<file path="src/rtl/oversample_phase_aligner.sv">
// Recovers 2 data bits per clock from 8 phase-interleaved samples and picks the cleanest sample phase.
// Define PHASE_SEL_EXTERNAL_EN to take the phase select from phase_sel_in instead of the auto-tracking FSM.
module oversample_phase_aligner (
  input  logic       fastclock,
  input  logic       reset_i,
  input  logic [7:0] samples_i,
  input  logic       invert,
  input  logic [1:0] phase_sel_in,
  input  logic [7:0] stable_count_to_reset,
  input  logic [7:0] err_count_to_shift,
  output logic [1:0] phase_sel_out,
  output logic       phase_err,
  output logic       d0,
  output logic       d1
);

  logic [7:0] ii_p1;
  logic [7:0] id_p2;
  logic [3:0] eq_p2;
  logic [3:0] perr;
  logic [1:0] sel;
  logic       rising;
  logic       falling;
  logic       rising_p3;
  logic       falling_p3;

  function automatic logic [7:0] sat_inc(input logic [7:0] count, input logic [7:0] limit);
    return (count < limit) ? count + 8'd1 : count;
  endfunction

  // Stage 1/2: capture, normalise polarity, flag edges between neighbouring samples
  always_ff @(posedge fastclock) begin
    if (reset_i) begin
      ii_p1 <= 8'h00;
      id_p2 <= 8'h00;
      eq_p2 <= 4'h0;
    end else begin
      ii_p1    <= samples_i;
      id_p2    <= ii_p1 ^ 8'h55;
      eq_p2[0] <= (ii_p1[0] == ii_p1[1]) | (ii_p1[4] == ii_p1[5]);
      eq_p2[1] <= (ii_p1[1] == ii_p1[2]) | (ii_p1[5] == ii_p1[6]);
      eq_p2[2] <= (ii_p1[2] == ii_p1[3]) | (ii_p1[6] == ii_p1[7]);
      eq_p2[3] <= (ii_p1[3] == ii_p1[4]) | (id_p2[7] == ii_p1[0]);
    end
  end

  assign perr = eq_p2 | {eq_p2[2:0], eq_p2[3]};

  always_comb begin
    falling = id_p2[0];
    rising  = id_p2[4];
    case (sel)
      2'b00: begin falling = id_p2[0]; rising = id_p2[4]; end
      2'b01: begin falling = id_p2[1]; rising = id_p2[5]; end
      2'b11: begin falling = id_p2[2]; rising = id_p2[6]; end
      2'b10: begin falling = id_p2[3]; rising = id_p2[7]; end
    endcase
  end

  // Stage 3/4: selected bits and phase error, then output register
  always_ff @(posedge fastclock) begin
    if (reset_i) begin
      rising_p3  <= 1'b0;
      falling_p3 <= 1'b0;
      phase_err  <= 1'b0;
      d0         <= 1'b0;
      d1         <= 1'b0;
    end else begin
      rising_p3  <= rising ^ invert;
      falling_p3 <= falling ^ invert;
      phase_err  <= perr[sel];
      d0         <= rising_p3;
      d1         <= falling_p3;
    end
  end

`ifdef PHASE_SEL_EXTERNAL_EN
  logic [1:0] sel_ext;
  logic       unused_thr;

  assign unused_thr = ^{stable_count_to_reset, err_count_to_shift};

  always_ff @(posedge fastclock) begin
    if (reset_i) begin
      sel_ext <= 2'b00;
    end else begin
      sel_ext <= phase_sel_in;
    end
  end

  assign sel           = sel_ext;
  assign phase_sel_out = sel_ext;
`else
  localparam logic [1:0] PH_A = 2'b00;
  localparam logic [1:0] PH_B = 2'b01;
  localparam logic [1:0] PH_C = 2'b11;
  localparam logic [1:0] PH_D = 2'b10;

  logic [7:0] stable_count;
  logic [7:0] err_count;
  logic       link_stable;
  logic       vote;
  logic [1:0] sm;
  logic [1:0] sm_last;
  logic [1:0] sm_next;
  logic       unused_sel;

  assign unused_sel = ^phase_sel_in;

  // An edge on the early side of the current phase moves it one step later, and vice versa
  always_comb begin
    sm_next = sm;
    if (vote) begin
      case (sm)
        PH_A: if (eq_p2[0]) sm_next = PH_D; else if (eq_p2[3]) sm_next = PH_B;
        PH_B: if (eq_p2[1]) sm_next = PH_A; else if (eq_p2[0]) sm_next = PH_C;
        PH_C: if (eq_p2[2]) sm_next = PH_B; else if (eq_p2[1]) sm_next = PH_D;
        PH_D: if (eq_p2[3]) sm_next = PH_C; else if (eq_p2[2]) sm_next = PH_A;
      endcase
    end
  end

  always_ff @(posedge fastclock) begin
    if (reset_i) begin
      stable_count <= 8'd0;
      err_count    <= 8'd0;
      link_stable  <= 1'b0;
      vote         <= 1'b0;
      sm           <= PH_A;
      sm_last      <= PH_A;
    end else begin
      stable_count <= phase_err ? 8'd0 : sat_inc(stable_count, stable_count_to_reset);
      link_stable  <= (stable_count == stable_count_to_reset);
      sm_last      <= sm;
      vote         <= (err_count == err_count_to_shift);
      if (link_stable || (sm_last != sm)) begin
        err_count <= 8'd0;
      end else if (phase_err) begin
        err_count <= sat_inc(err_count, err_count_to_shift);
      end
      sm <= sm_next;
    end
  end

  assign sel           = sm;
  assign phase_sel_out = sm;
`endif

endmodule

</file>
<file path="config.mk">
export PLATFORM = asap7
export DESIGN_NAME = oversample_phase_aligner
export DESIGN_NICKNAME = d
export VERILOG_FILES = /design/src/rtl/oversample_phase_aligner.sv
export SDC_FILE = /design/constraint.sdc
export NUM_CORES = 1
export LEC_CHECK = 0
export ABC_CLOCK_PERIOD_IN_PS = 430
export BUFFER_PORTS_ARGS = -buffer_cell BUFx2_ASAP7_75t_R
export CAP_MARGIN = 20
export CORE_MARGIN = 2
export CORE_UTILIZATION = 53
export CORNER = WC
export DETAILED_ROUTE_END_ITERATION = 8
export HOLD_SLACK_MARGIN = 6.0
export PLACE_DENSITY = 0.81
export SYNTH_ARGS = -nofsm -noshare
export SYNTH_HDL_FRONTEND = slang
export SYNTH_SLANG_ARGS = --single-unit
export TNS_END_PERCENT = 5
</file>
<file path="constraint.sdc">
# times in ps, capacitances in fF
create_clock -name fastclock -period 430 [get_ports fastclock]
set_input_delay 21.5 -clock fastclock [delete_from_list [all_inputs] [get_ports fastclock]]
set_output_delay 21.5 -clock fastclock [all_outputs]
set_load 3 [all_outputs]
</file>
==> summary.md, run 1 <==
| Metric | Value |
|---|---|
| Status | `finished, final reports clean` |
| Cells along the critical path | `BUFx2 > OA22x2 > OR4x1 > NAND2x1 > OR4x2 > AND3x2` |
| Startpoint types | `flip-flop` |
| Ys Warns | `1` |
| Die width | `around 12 um` |
| Worst setup EP type | `flip-flop` |
| Slew HR | `between 60% and 70%` |
| Post-DP HPWL | `about 460 um` |
| Min Tclk post-route | `approximately 420 ps` |
| CTS buffer count | `5` |
| Setup Skew | `roughly 12 ps` |
| Global-route wire length before repair | `approximately 1000 um` |
| Psw | `0.0545 mW` |
| CTS Buffer Depth | `2` |
| Initial DRT Pass Iterations | `4` |
| Detailed-route DRC error count | `0` |
| Max Fanout on Critical Path | `6` |
| Required time worst endpoint | `approximately 500 ps` |
| Clock Pin Slew Worst Setup and Hold Paths | `79 ps` |
| CP Class | `reg -> reg` |
| Latest clock arrival within the worst-skew pair | `92 ps` |
| Fmax achieved | `around 2400 MHz` |
| I/O Pins | `34` |
| Starting Density | `between 50% and 60%` |
| FF-to-FF Start | `err_count[4]` |
| Layout cell share with drive strength beyond 1 | `between 50% and 60%` |
| Maximum number of pins on one net before global-route repair | `19` |
| Die area | `between 100 and 150 um2` |
| Via count | `approximately 2600` |
| Fin crit share | `a little over nine tenths` |
| Sequential share of power | `between 50% and 60%` |
| Hold Path Class | `in -> reg` |
| Final Power | `~0.2 mW` |
| Clock Sinks | `47` |
| Antenna fix cells | `0` |
| Congestion Overflow GR | `0` |
| Worst path slowest cell | `DFFHQNx1` |
| Post-synth top flop | `DFFHQNx1` |
| Setup TNS | `0 ps` |
| Synth Register Bits | `47` |
| Post-Route Utilization | `about two thirds` |
| Initial drt markers | `between 70 and 80` |
| Post-Syn Nets | `just over 300` |
| Max-Cap Viols | `0` |
| Avg WL per Cell | `around 1.4 um` |
| Gate power share | `16.6%` |
| Die height | `roughly 12 um` |
| Hold WS | `roughly 10 ps` |
| Hold path start | `err_count_to_shift[2]` |
| Post-synthesis cell area | `35.8 um2` |
| Row Count | `29` |
| Global Route Usage Sum | `under 10%` |
| Netlist cell types | `35` |
| Worst-Margin Slew | `approximately 110 ps` |
| Final slew viol count | `0` |
| CP startpoint | `err_count[4]` |
| Via density | `about 6.3` |
| Mapped Avg Cell Area | `roughly 0.13 um2` |
| Lkg Pwr | `roughly 520 nW` |
| Fill count | `324` |
| Gp weighted congestion | `between 0.5 and 0.6` |
| Pwr dens | `4440 nW/um2` |
| CTS tree | `built` |
| Final Setup Violations | `0` |
| Post-synthesis sequential area ratio | `38.3%` |
| Core ar. | `between 60 and 70 um2` |
| Cell chosen for the clock root | `BUFx2` |
| Layout area overhead | `22.2%` |
| Syn Inst Count | `~270` |
| Hold Vio Cnt, Final | `0` |
| Async set-reset flop share out of synthesis | `0%` |
| Sw frac | `between 20 and 30%` |
| Worst vdd ir | `around 1.8 mV` |
| Number of global-route vias before repair | `2488` |
| Port Buffer Count | `31` |
| Nets | `~380` |
| Largest stage delay, worst path | `105 ps` |
| Unrepaired setup endpoints after global routing | `false` |
| Remaining antenna violation count after routing | `0` |
| Critical Path AT | `roughly 490 ps` |
| CTS HTree Levels | `2` |
| WL final | `between 500 and 600 um` |
| Int Pwr | `0.139 mW` |
| Clock share of power | `between 20% and 30%` |
[metrics by stage]
step	instances	worst slack [ps]	cell area, um2
floorplan	274	13.5	35.8
global placement	367	15.6	39.9
detailed placement	367	10.1	39.9
CTS	411	9.24	43.7
global route	412	0.250	43.8
finish	412	11.1	43.8
[Yosys cell counts (6+ instances only)]
library cell | count | area, um2
AND2x2 | 25 | 2.19
AND3x1 | 10 | 0.875
AND3x2 | 10 | 1.02
AND4x1 | 7 | 0.714
AO21x1 | 16 | 1.40
BUFx2 | 7 | 0.510
DFFHQNx1 | 47 | 13.7
INVx1 | 32 | 1.40
NAND2x1 | 14 | 1.22
NOR2x1 | 13 | 1.14
OA211x2 | 10 | 1.17
OA21x2 | 6 | 0.612
OR5x1 | 6 | 0.700
XNOR2x2 | 21 | 3.37
[flip-flops by register name (all words and copies together) (netlist names)]
| register | flops |
|---|---|
| err_count | 8 |
| stable_count | 8 |
| d1 | 1 |
| phase_sel_out | 2 |
| link_stable | 1 |
| eq_p2 | 4 |
| sm_last | 2 |
| id_p2 | 8 |
| phase_err | 1 |
| rising_p3 | 1 |
| ii_p1 | 8 |
| falling_p3 | 1 |
| vote | 1 |
| d0 | 1 |
[layout make-up]
| class | instances | area (um2) | area share, % |
|---|---|---|---|
| multi-input combinational | 181 | 19.6 | 44.7 |
| timing repair buffer | 84 | 6.12 | 14.0 |
| clock buffer | 5 | 0.365 | 0.833 |
| tap | 58 | 1.69 | 3.86 |
| sequential | 47 | 13.7 | 31.3 |
| clock inverter | 3 | 0.816 | 1.87 |
| inverter | 34 | 1.52 | 3.46 |
[final timing paths]
check | to | slack (ps) | depth (start not counted)
worst max-delay path | err_count[1] | 11 | 6
worst min-delay path | vote | 10 | 5
worst max register to register | err_count[1] | 11 | 6
worst min register to register | d0 | 69 | 1
[power by group through the flow]
stage / clock [mW] / combinational, mW / sequential [mW]
3_5_place_dp: 0 / 0.0279 / 0.112
3_3_place_gp: 0 / 0.0275 / 0.112
2_1_floorplan: 0 / 0.0205 / 0.112
4_1_cts: 0.0551 / 0.0320 / 0.108
5_1_grt: 0.0581 / 0.0338 / 0.108
6_report: 0.0542 / 0.0322 / 0.108
[placed cells by master, fill, tap and decap left out, drive strengths merged]
master   count
AO31         1
NAND2       15
AND4         8
OA211       10
AO21        19
AND3        20
AND5         2
BUF         89
NOR2        13
CKINVDC      2
OR3          5
DFFHQN      47
AOI21        5
AO32         1
AND2        25
AO221        2
OR2          4
AOI211       1
XNOR2       22
OA22         3
OA21         6
OAI21        2
OR5          8
MAJ          3
OR4          6
INV         35
[per-layer routing]
| layer | up-vias | routed length, um | global-route usage, % |
|---|---|---|---|
| M1 | 1089 | - | - |
| M2 | 1352 | 205 | 9.54 |
| M3 | 118 | 306 | 11.0 |
| M4 | 20 | 55 | 2.15 |
| M5 | 0 | 22 | 1.61 |
| M6 | 0 | 0 | 0 |
| M7 | - | 0 | 0 |
[cells by family (layout without fill, tap and decap cells)]
kind of cell,count (synthesis),in the layout,synth area share (%)
simple gates,106,106,28.0
xor+xnor,22,22,9.89
flops,47,47,38.3
fa+ha+maj,3,3,1.10
buf+inv,46,126,7.20
compound gates,50,50,15.5
[timing repair]
item | CTS | global route
setup buffers | 0 | 1
setup endpoints to repair | 2 | 2
pin swaps | 0 | 1
hold buffers | 36 | 0
gates resized for setup | 1 | 0
hold endpoints to repair | 21 | 0
[worst max-delay path: cells and delay by family (launching register included)]
kind	cells	cell delay (ps)
AND/OR/NAND/NOR	4	205
flip-flops	1	105
buffers and inverters	1	45
AO/OA/AOI/OAI	1	41
No activity file was read; power rests on OpenSTA's default activity.
==> inputs of run 2 (changes only) <==
Settings changed: MAX_ROUTING_LAYER set to M5.
==> run 2 against run 1 <==
  * Fmax is 0.41% lower
  * First-iteration DRC count is 38% lower
  * Combinational power is essentially flat
  * Global-route usage up 1.4 points
  * Die area unchanged
  * Via count is 1.8% lower
  * Flip-flop and latch count is the same
  * Hold slack worse by 1.5 ps
  * Largest cell class unchanged
  * Sequential share of layout area shrank 0.052 points
  * Largest power group unchanged
  * Critical endpoint is now err_count[6]
  * Clock-buffer cell count did not move
==> summary.md, run 2 (synthesis results as in run 1) <==
| Metric | Value |
|---|---|
| Status | `finished, final reports clean` |
| Via density | `6.13 (-2.0%)` |
| Congestion Overflow GR | `0 (unchanged)` |
| Core ar. | `63.8 um2 (unchanged)` |
| Fill count | `326 (+0.62%)` |
| Row Count | `29 (unchanged)` |
| Most common cell after layout, fill and taps aside | `BUFx2` |
| Max Fanout on Critical Path | `4 (-2)` |
| Layout cell share with drive strength beyond 1 | `53.0% (+0.13 points)` |
| Hold Path Class | `in -> reg` |
| Top delay family on crit path | `simple AND/OR/NAND/NOR gates` |
| Worst setup EP type | `flip-flop` |
| Port Buffer Count | `31 (unchanged)` |
| Detailed-route DRC error count | `0 (unchanged)` |
| Cells along the critical path | `BUFx2 > OR5x2 > INVx1 > AND4x1 > AND4x2 > AO21x2` |
| Pwr dens | `4430 nW/um2 (-0.23%)` |
| Die area | `149 um2 (unchanged)` |
| Avg WL per Cell | `1.43 um (about the same)` |
| Required time worst endpoint | `499 ps (+2 ps)` |
| Global-route wire length before repair | `1010 um (-1.6%)` |
| Worst path slowest cell | `DFFHQNx1` |
| CTS HTree Levels | `2 (unchanged)` |
| Antenna fix cells | `0 (unchanged)` |
| WL final | `592 um (+0.17%)` |
| Largest stage delay, worst path | `106 ps (about the same)` |
| Remaining antenna violation count after routing | `0 (unchanged)` |
| Clock Pin Slew Worst Setup and Hold Paths | `77 ps (about the same)` |
| Nets | `383 (+0.26%)` |
| Global Route Usage Sum | `6.46% (+1.4 points)` |
| Maximum number of pins on one net before global-route repair | `19 (unchanged)` |
| CP Class | `reg -> reg` |
| Hold WS | `8.65 ps (-1.50 ps)` |
| I/O Pins | `34 (unchanged)` |
| Number of global-route vias before repair | `2525 (+1.5%)` |
| Min Tclk post-route | `421 ps (+1.74 ps)` |
| Worst vdd ir | `1.66 mV (-6.7%)` |
| Initial drt markers | `46 (-38%)` |
| Die width | `12.2 um (unchanged)` |
| CTS Buffer Depth | `2 (unchanged)` |
| Setup TNS | `0 ps (unchanged)` |
| CP bufs+invs | `2 (+1)` |
| Unrepaired setup endpoints after global routing | `false` |
| CTS buffer count | `5 (unchanged)` |
| Initial DRT Pass Iterations | `4 (unchanged)` |
| Startpoint types | `flip-flop` |
| Clock Sinks | `47 (unchanged)` |
| Layout area overhead | `22.4%` |
| Setup Skew | `10.8 ps (-1.42 ps)` |
| Final Setup Violations | `0 (unchanged)` |
| Fmax achieved | `2380 MHz (-0.41%)` |
| Via count | `2533 (-1.8%)` |
| Most frequent cells in the layout | `BUFx2, DFFHQNx1, INVx1` |
| Starting Density | `56.1% (unchanged)` |
| Max-Cap Viols | `0 (unchanged)` |
| Latest clock arrival within the worst-skew pair | `90 ps (-2 ps)` |
| Cell chosen for the clock root | `BUFx2` |
| Hold Vio Cnt, Final | `0 (unchanged)` |
| Die height | `12.2 um (unchanged)` |
| Worst-Margin Slew | `110 ps (+0.772 ps)` |
| CTS tree | `built` |
| Slew HR | `65.6% (-0.24 points)` |
| Post-DP HPWL | `451 um (-1.2%)` |
| Lkg Pwr | `524 nW (+0.19%)` |
| Critical Path AT | `490 ps (+3 ps)` |
| Final slew viol count | `0 (unchanged)` |
| Fin crit share | `97.8% (+0.41 points)` |
| Gp weighted congestion | `0.612 (+10%)` |
==> run 2: cell count changes in the layout (fill, tap and decap cells not counted) <==
| cell | change |
|---|---|
| BUFx2 | +1 |
==> run 2: cell type report <==
type	instances	area (um2)	area share [%]
Multi-Input combinational cell	181	19.6	44.6
Tap cell	58	1.69	3.86
Clock buffer	5	0.365	0.831
Clock inverter	3	0.816	1.86
Sequential cell	47	13.7	31.3
Inverter	34	1.52	3.46
Timing Repair Buffer	85	6.20	14.1
==> run 2: tightest hold or removal path: stages <==
cell	delay, ps
BUFx2	21
XNOR2x2	32
OR5x1	25
OR3x1	23
INVx1	10
==> run 2: repair_timing <==
action                                  CTS  global route
endpoints found under the setup margin    2             1
hold endpoints to repair                 21             1
pin swaps                                 0             0
setup buffers                             0             1
hold buffers                             36             1
resized for setup                         1             0
==> run 2: report_power, final <==
part | leakage (nW) | total [mW] | switching [mW] | internal (mW)
Combinational | 384 | 0.0324 | 0.0126 | 0.0195
Clock | 11.6 | 0.0539 | 0.0388 | 0.0150
Sequential | 129 | 0.108 | 0.00289 | 0.105
==> run 2: path summary, 6_finish.rpt <==
check                             start      endpoint  slack (ps)  cells past startpoint
hold reg to reg               rising_p3            d0          69                      1
setup reg to reg           err_count[1]  err_count[6]           9                      6
setup / recovery           err_count[1]  err_count[6]           9                      6
hold / removal    err_count_to_shift[2]          vote           9                      5
==> run 2: per-stage QoR <==
stage | instance area [um2] | std cells | power, mW | util [%] | setup slack, ps
floorplan | 35.8 | 274 | 0.133 | - | 13.5
global placement | 39.9 | 367 | 0.139 | 62.5 | 15.6
detailed placement | 39.9 | 367 | 0.140 | 62.5 | 10.9
CTS | 43.7 | 411 | 0.195 | 68.4 | 8.54
global route | 43.8 | 413 | 0.200 | 68.7 | 1.57
finish | 43.8 | 413 | 0.194 | 68.7 | 9.39
==> run 2: routing by layer <==
layer | routed length, um | part of all wire, % | GRT usage [%]
M2 | 215 | 36 | 9.70
M3 | 302 | 51 | 10.3
M4 | 40 | 6.8 | 1.96
M5 | 34 | 5.7 | 2.10
M6 | 0 | 0 | -
M7 | 0 | 0 | -
==> inputs of run 3 (changes only) <==
Settings changed: CORE_UTILIZATION 53 to 50, PLACE_DENSITY 0.81 to 0.78.
==> run 3 against run 2 <==
  * Fmax is 0.22% higher
  * Critical path depth is 1 lower
  * Highest routed layer unchanged
  * Clock skew is 0.81 ps lower
  * Global-route usage is 0.14 points lower
  * Clock power is 27% higher
  * Critical path type unchanged
  * Final cell count is 0.73% lower
  * Flip-flop and latch count stayed put
  * Register-to-register slack hardly changed
  * Sequential power hardly changed
==> summary.md, run 3 (synthesis results as in run 1) <==
| Metric | Value |
|---|---|
| M3 Wirelength | `302 um (unchanged)` |
| Hold WS | `10.2 ps (+1.55 ps)` |
| Core ar. | `67.8 um2 (+6.2%)` |
| Clock Sinks | `47 (unchanged)` |
| CTS tree | `built` |
| Congestion Overflow GR | `0 (unchanged)` |
| Worst-Margin Slew | `126 ps (+16.0 ps)` |
| Reg-to-reg setup timing slack | `10 ps (about the same)` |
| Layout cell share with drive strength beyond 1 | `52.3% (-0.67 points)` |
| Reg2Reg Depth | `5 (-1)` |
| Setup Skew | `10.0 ps (-0.808 ps)` |
| CTS buffer count | `5 (unchanged)` |
| CP Class | `reg -> reg` |
| Max Fanout on Critical Path | `14 (+10)` |
| Latest clock arrival within the worst-skew pair | `89 ps (about the same)` |
| Number of global-route vias before repair | `2476 (-1.9%)` |
| M2 WL | `221 um (+2.8%)` |
| Hold Vio Cnt, Final | `0 (unchanged)` |
| Startpoint types | `flip-flop` |
| Reg2reg end | `stable_count[4]` |
| FF-to-FF Start | `stable_count[6]` |
| WL final | `599 um (+1.2%)` |
| Multi-input gate area | `19.6 um2 (unchanged)` |
| Initial DRT Pass Iterations | `3 (-1)` |
| Fmax achieved | `2380 MHz (+0.22%)` |
| Reg area | `13.7 um2 (unchanged)` |
| Antenna fix cells | `0 (unchanged)` |
| Final slew viol count | `0 (unchanged)` |
| Hold Path End | `falling_p3` |
| Layout area overhead | `21.8%` |
| Global-route wire length before repair | `1010 um (-0.59%)` |
| CTS Buffer Depth | `2 (unchanged)` |
| Hold Path Stages | `5 (unchanged)` |
| Status | `finished, final reports clean` |
| Fill count | `353 (+8.3%)` |
| Clock Pin Slew Worst Setup and Hold Paths | `76 ps (about the same)` |
| Slew HR | `60.6% (-5.0 points)` |
| Critical Path AT | `487 ps (-3 ps)` |
| M4 WL post-DR | `37 um (-7.5%)` |
| Hold Path Class | `in -> reg` |
| Worst setup EP type | `flip-flop` |
| Row Count | `30 (+3.4%)` |
| Via density | `6.05 (-1.3%)` |
| Port Buffer Count | `31 (unchanged)` |
| Via count | `2481 (-2.1%)` |
| Final Setup Violations | `0 (unchanged)` |
| Pwr dens | `4770 nW/um2 (+7.7%)` |
| Cell chosen for the clock root | `BUFx2` |
| Worst vdd ir | `1.45 mV (-13%)` |
| Initial drt markers | `78 (+70%)` |
| Min Tclk post-route | `420 ps (-0.928 ps)` |
| I/O Pins | `34 (unchanged)` |
| Starting Density | `52.8% (-3.3 points)` |
| CTS HTree Levels | `2 (unchanged)` |
| Fin crit share | `97.6% (-0.22 points)` |
| Post-Route Utilization | `64.3% (-4.3 points)` |
| Most common cell after layout, fill and taps aside | `BUFx2` |
| Hold path start | `invert` |
| Die width | `12.5 um (+2.0%)` |
| Required time worst endpoint | `497 ps (-2 ps)` |
| Lkg Pwr | `526 nW (+0.34%)` |
| Global Route Usage Sum | `6.32% (-0.14 points)` |
| Die height | `12.5 um (+2.0%)` |
| Avg WL per Cell | `1.46 um (+1.9%)` |
| Maximum number of pins on one net before global-route repair | `18 (-1)` |
| Remaining antenna violation count after routing | `0 (unchanged)` |
| Detailed-route DRC error count | `0 (unchanged)` |
| Max-Cap Viols | `0 (unchanged)` |
| Most frequent cells in the layout | `BUFx2, DFFHQNx1, INVx1` |
| Gp weighted congestion | `0.601 (-1.7%)` |
| Nets | `378 (-1.3%)` |
| Postcts setup bufs | `0 (unchanged)` |
| Post-DP HPWL | `456 um (+1.2%)` |
| Unrepaired setup endpoints after global routing | `true` |
| Die area | `155 um2 (+4.0%)` |
[run 3: worst max-delay path: stages, from the launching register on]
cell	delay [ps]
DFFHQNx1	110
XNOR2x2	66
OR5x1	66
AO21x2	75
NAND2x2	35
AND3x2	44
[run 3: worst max-delay path by stage]
stage	startpoint	endpoint	slack (ps)	cells past startpoint
floorplan	err_count[0]	err_count[2]	14	6
detailed placement	err_count[7]	err_count[3]	16	5
CTS	err_count[1]	err_count[3]	5	5
finish	stable_count[6]	stable_count[4]	10	5
global route	stable_count[6]	stable_count[4]	-1	5
global placement	err_count[7]	err_count[2]	19	5
[run 3: power breakdown]
part           leakage [nW]  internal (mW)  switching, mW
registers               129          0.105        0.00291
clock network          19.1         0.0312         0.0371
logic                   378         0.0191         0.0124
[run 3: layout make-up]
type | count | area share, %
multi-input combinational | 181 | 44.8
sequential | 47 | 31.4
timing repair buffer | 80 | 13.4
tap | 60 | 4.01
inverter | 34 | 3.48
clock buffer | 6 | 1.84
clock inverter | 2 | 1.07
[run 3: per-stage QoR]
stage	std cells	total power [mW]	instance area, um2	worst slack (ps)	TNS [ps]
global placement	369	0.139	39.9	19.0	0
global route	410	0.213	43.6	-1.47	-2.08
detailed placement	369	0.140	39.9	15.7	0
finish	410	0.208	43.6	10.3	0
CTS	410	0.209	43.6	5.32	0
floorplan	274	0.133	35.8	13.5	0
[run 3: timing repair]
action | in CTS | in global routing
resized for setup | 0 | 1
endpoints found under the hold margin | 21 | 0
hold buffers | 33 | 0
setup endpoints to repair | 0 | 6
[run 3: metal layers]
metal	GRT usage, %	share of wire [%]
M7	-	0
M6	-	0
M5	2.27	6.3
M4	1.38	6.2
M3	10.5	50
M2	9.36	37
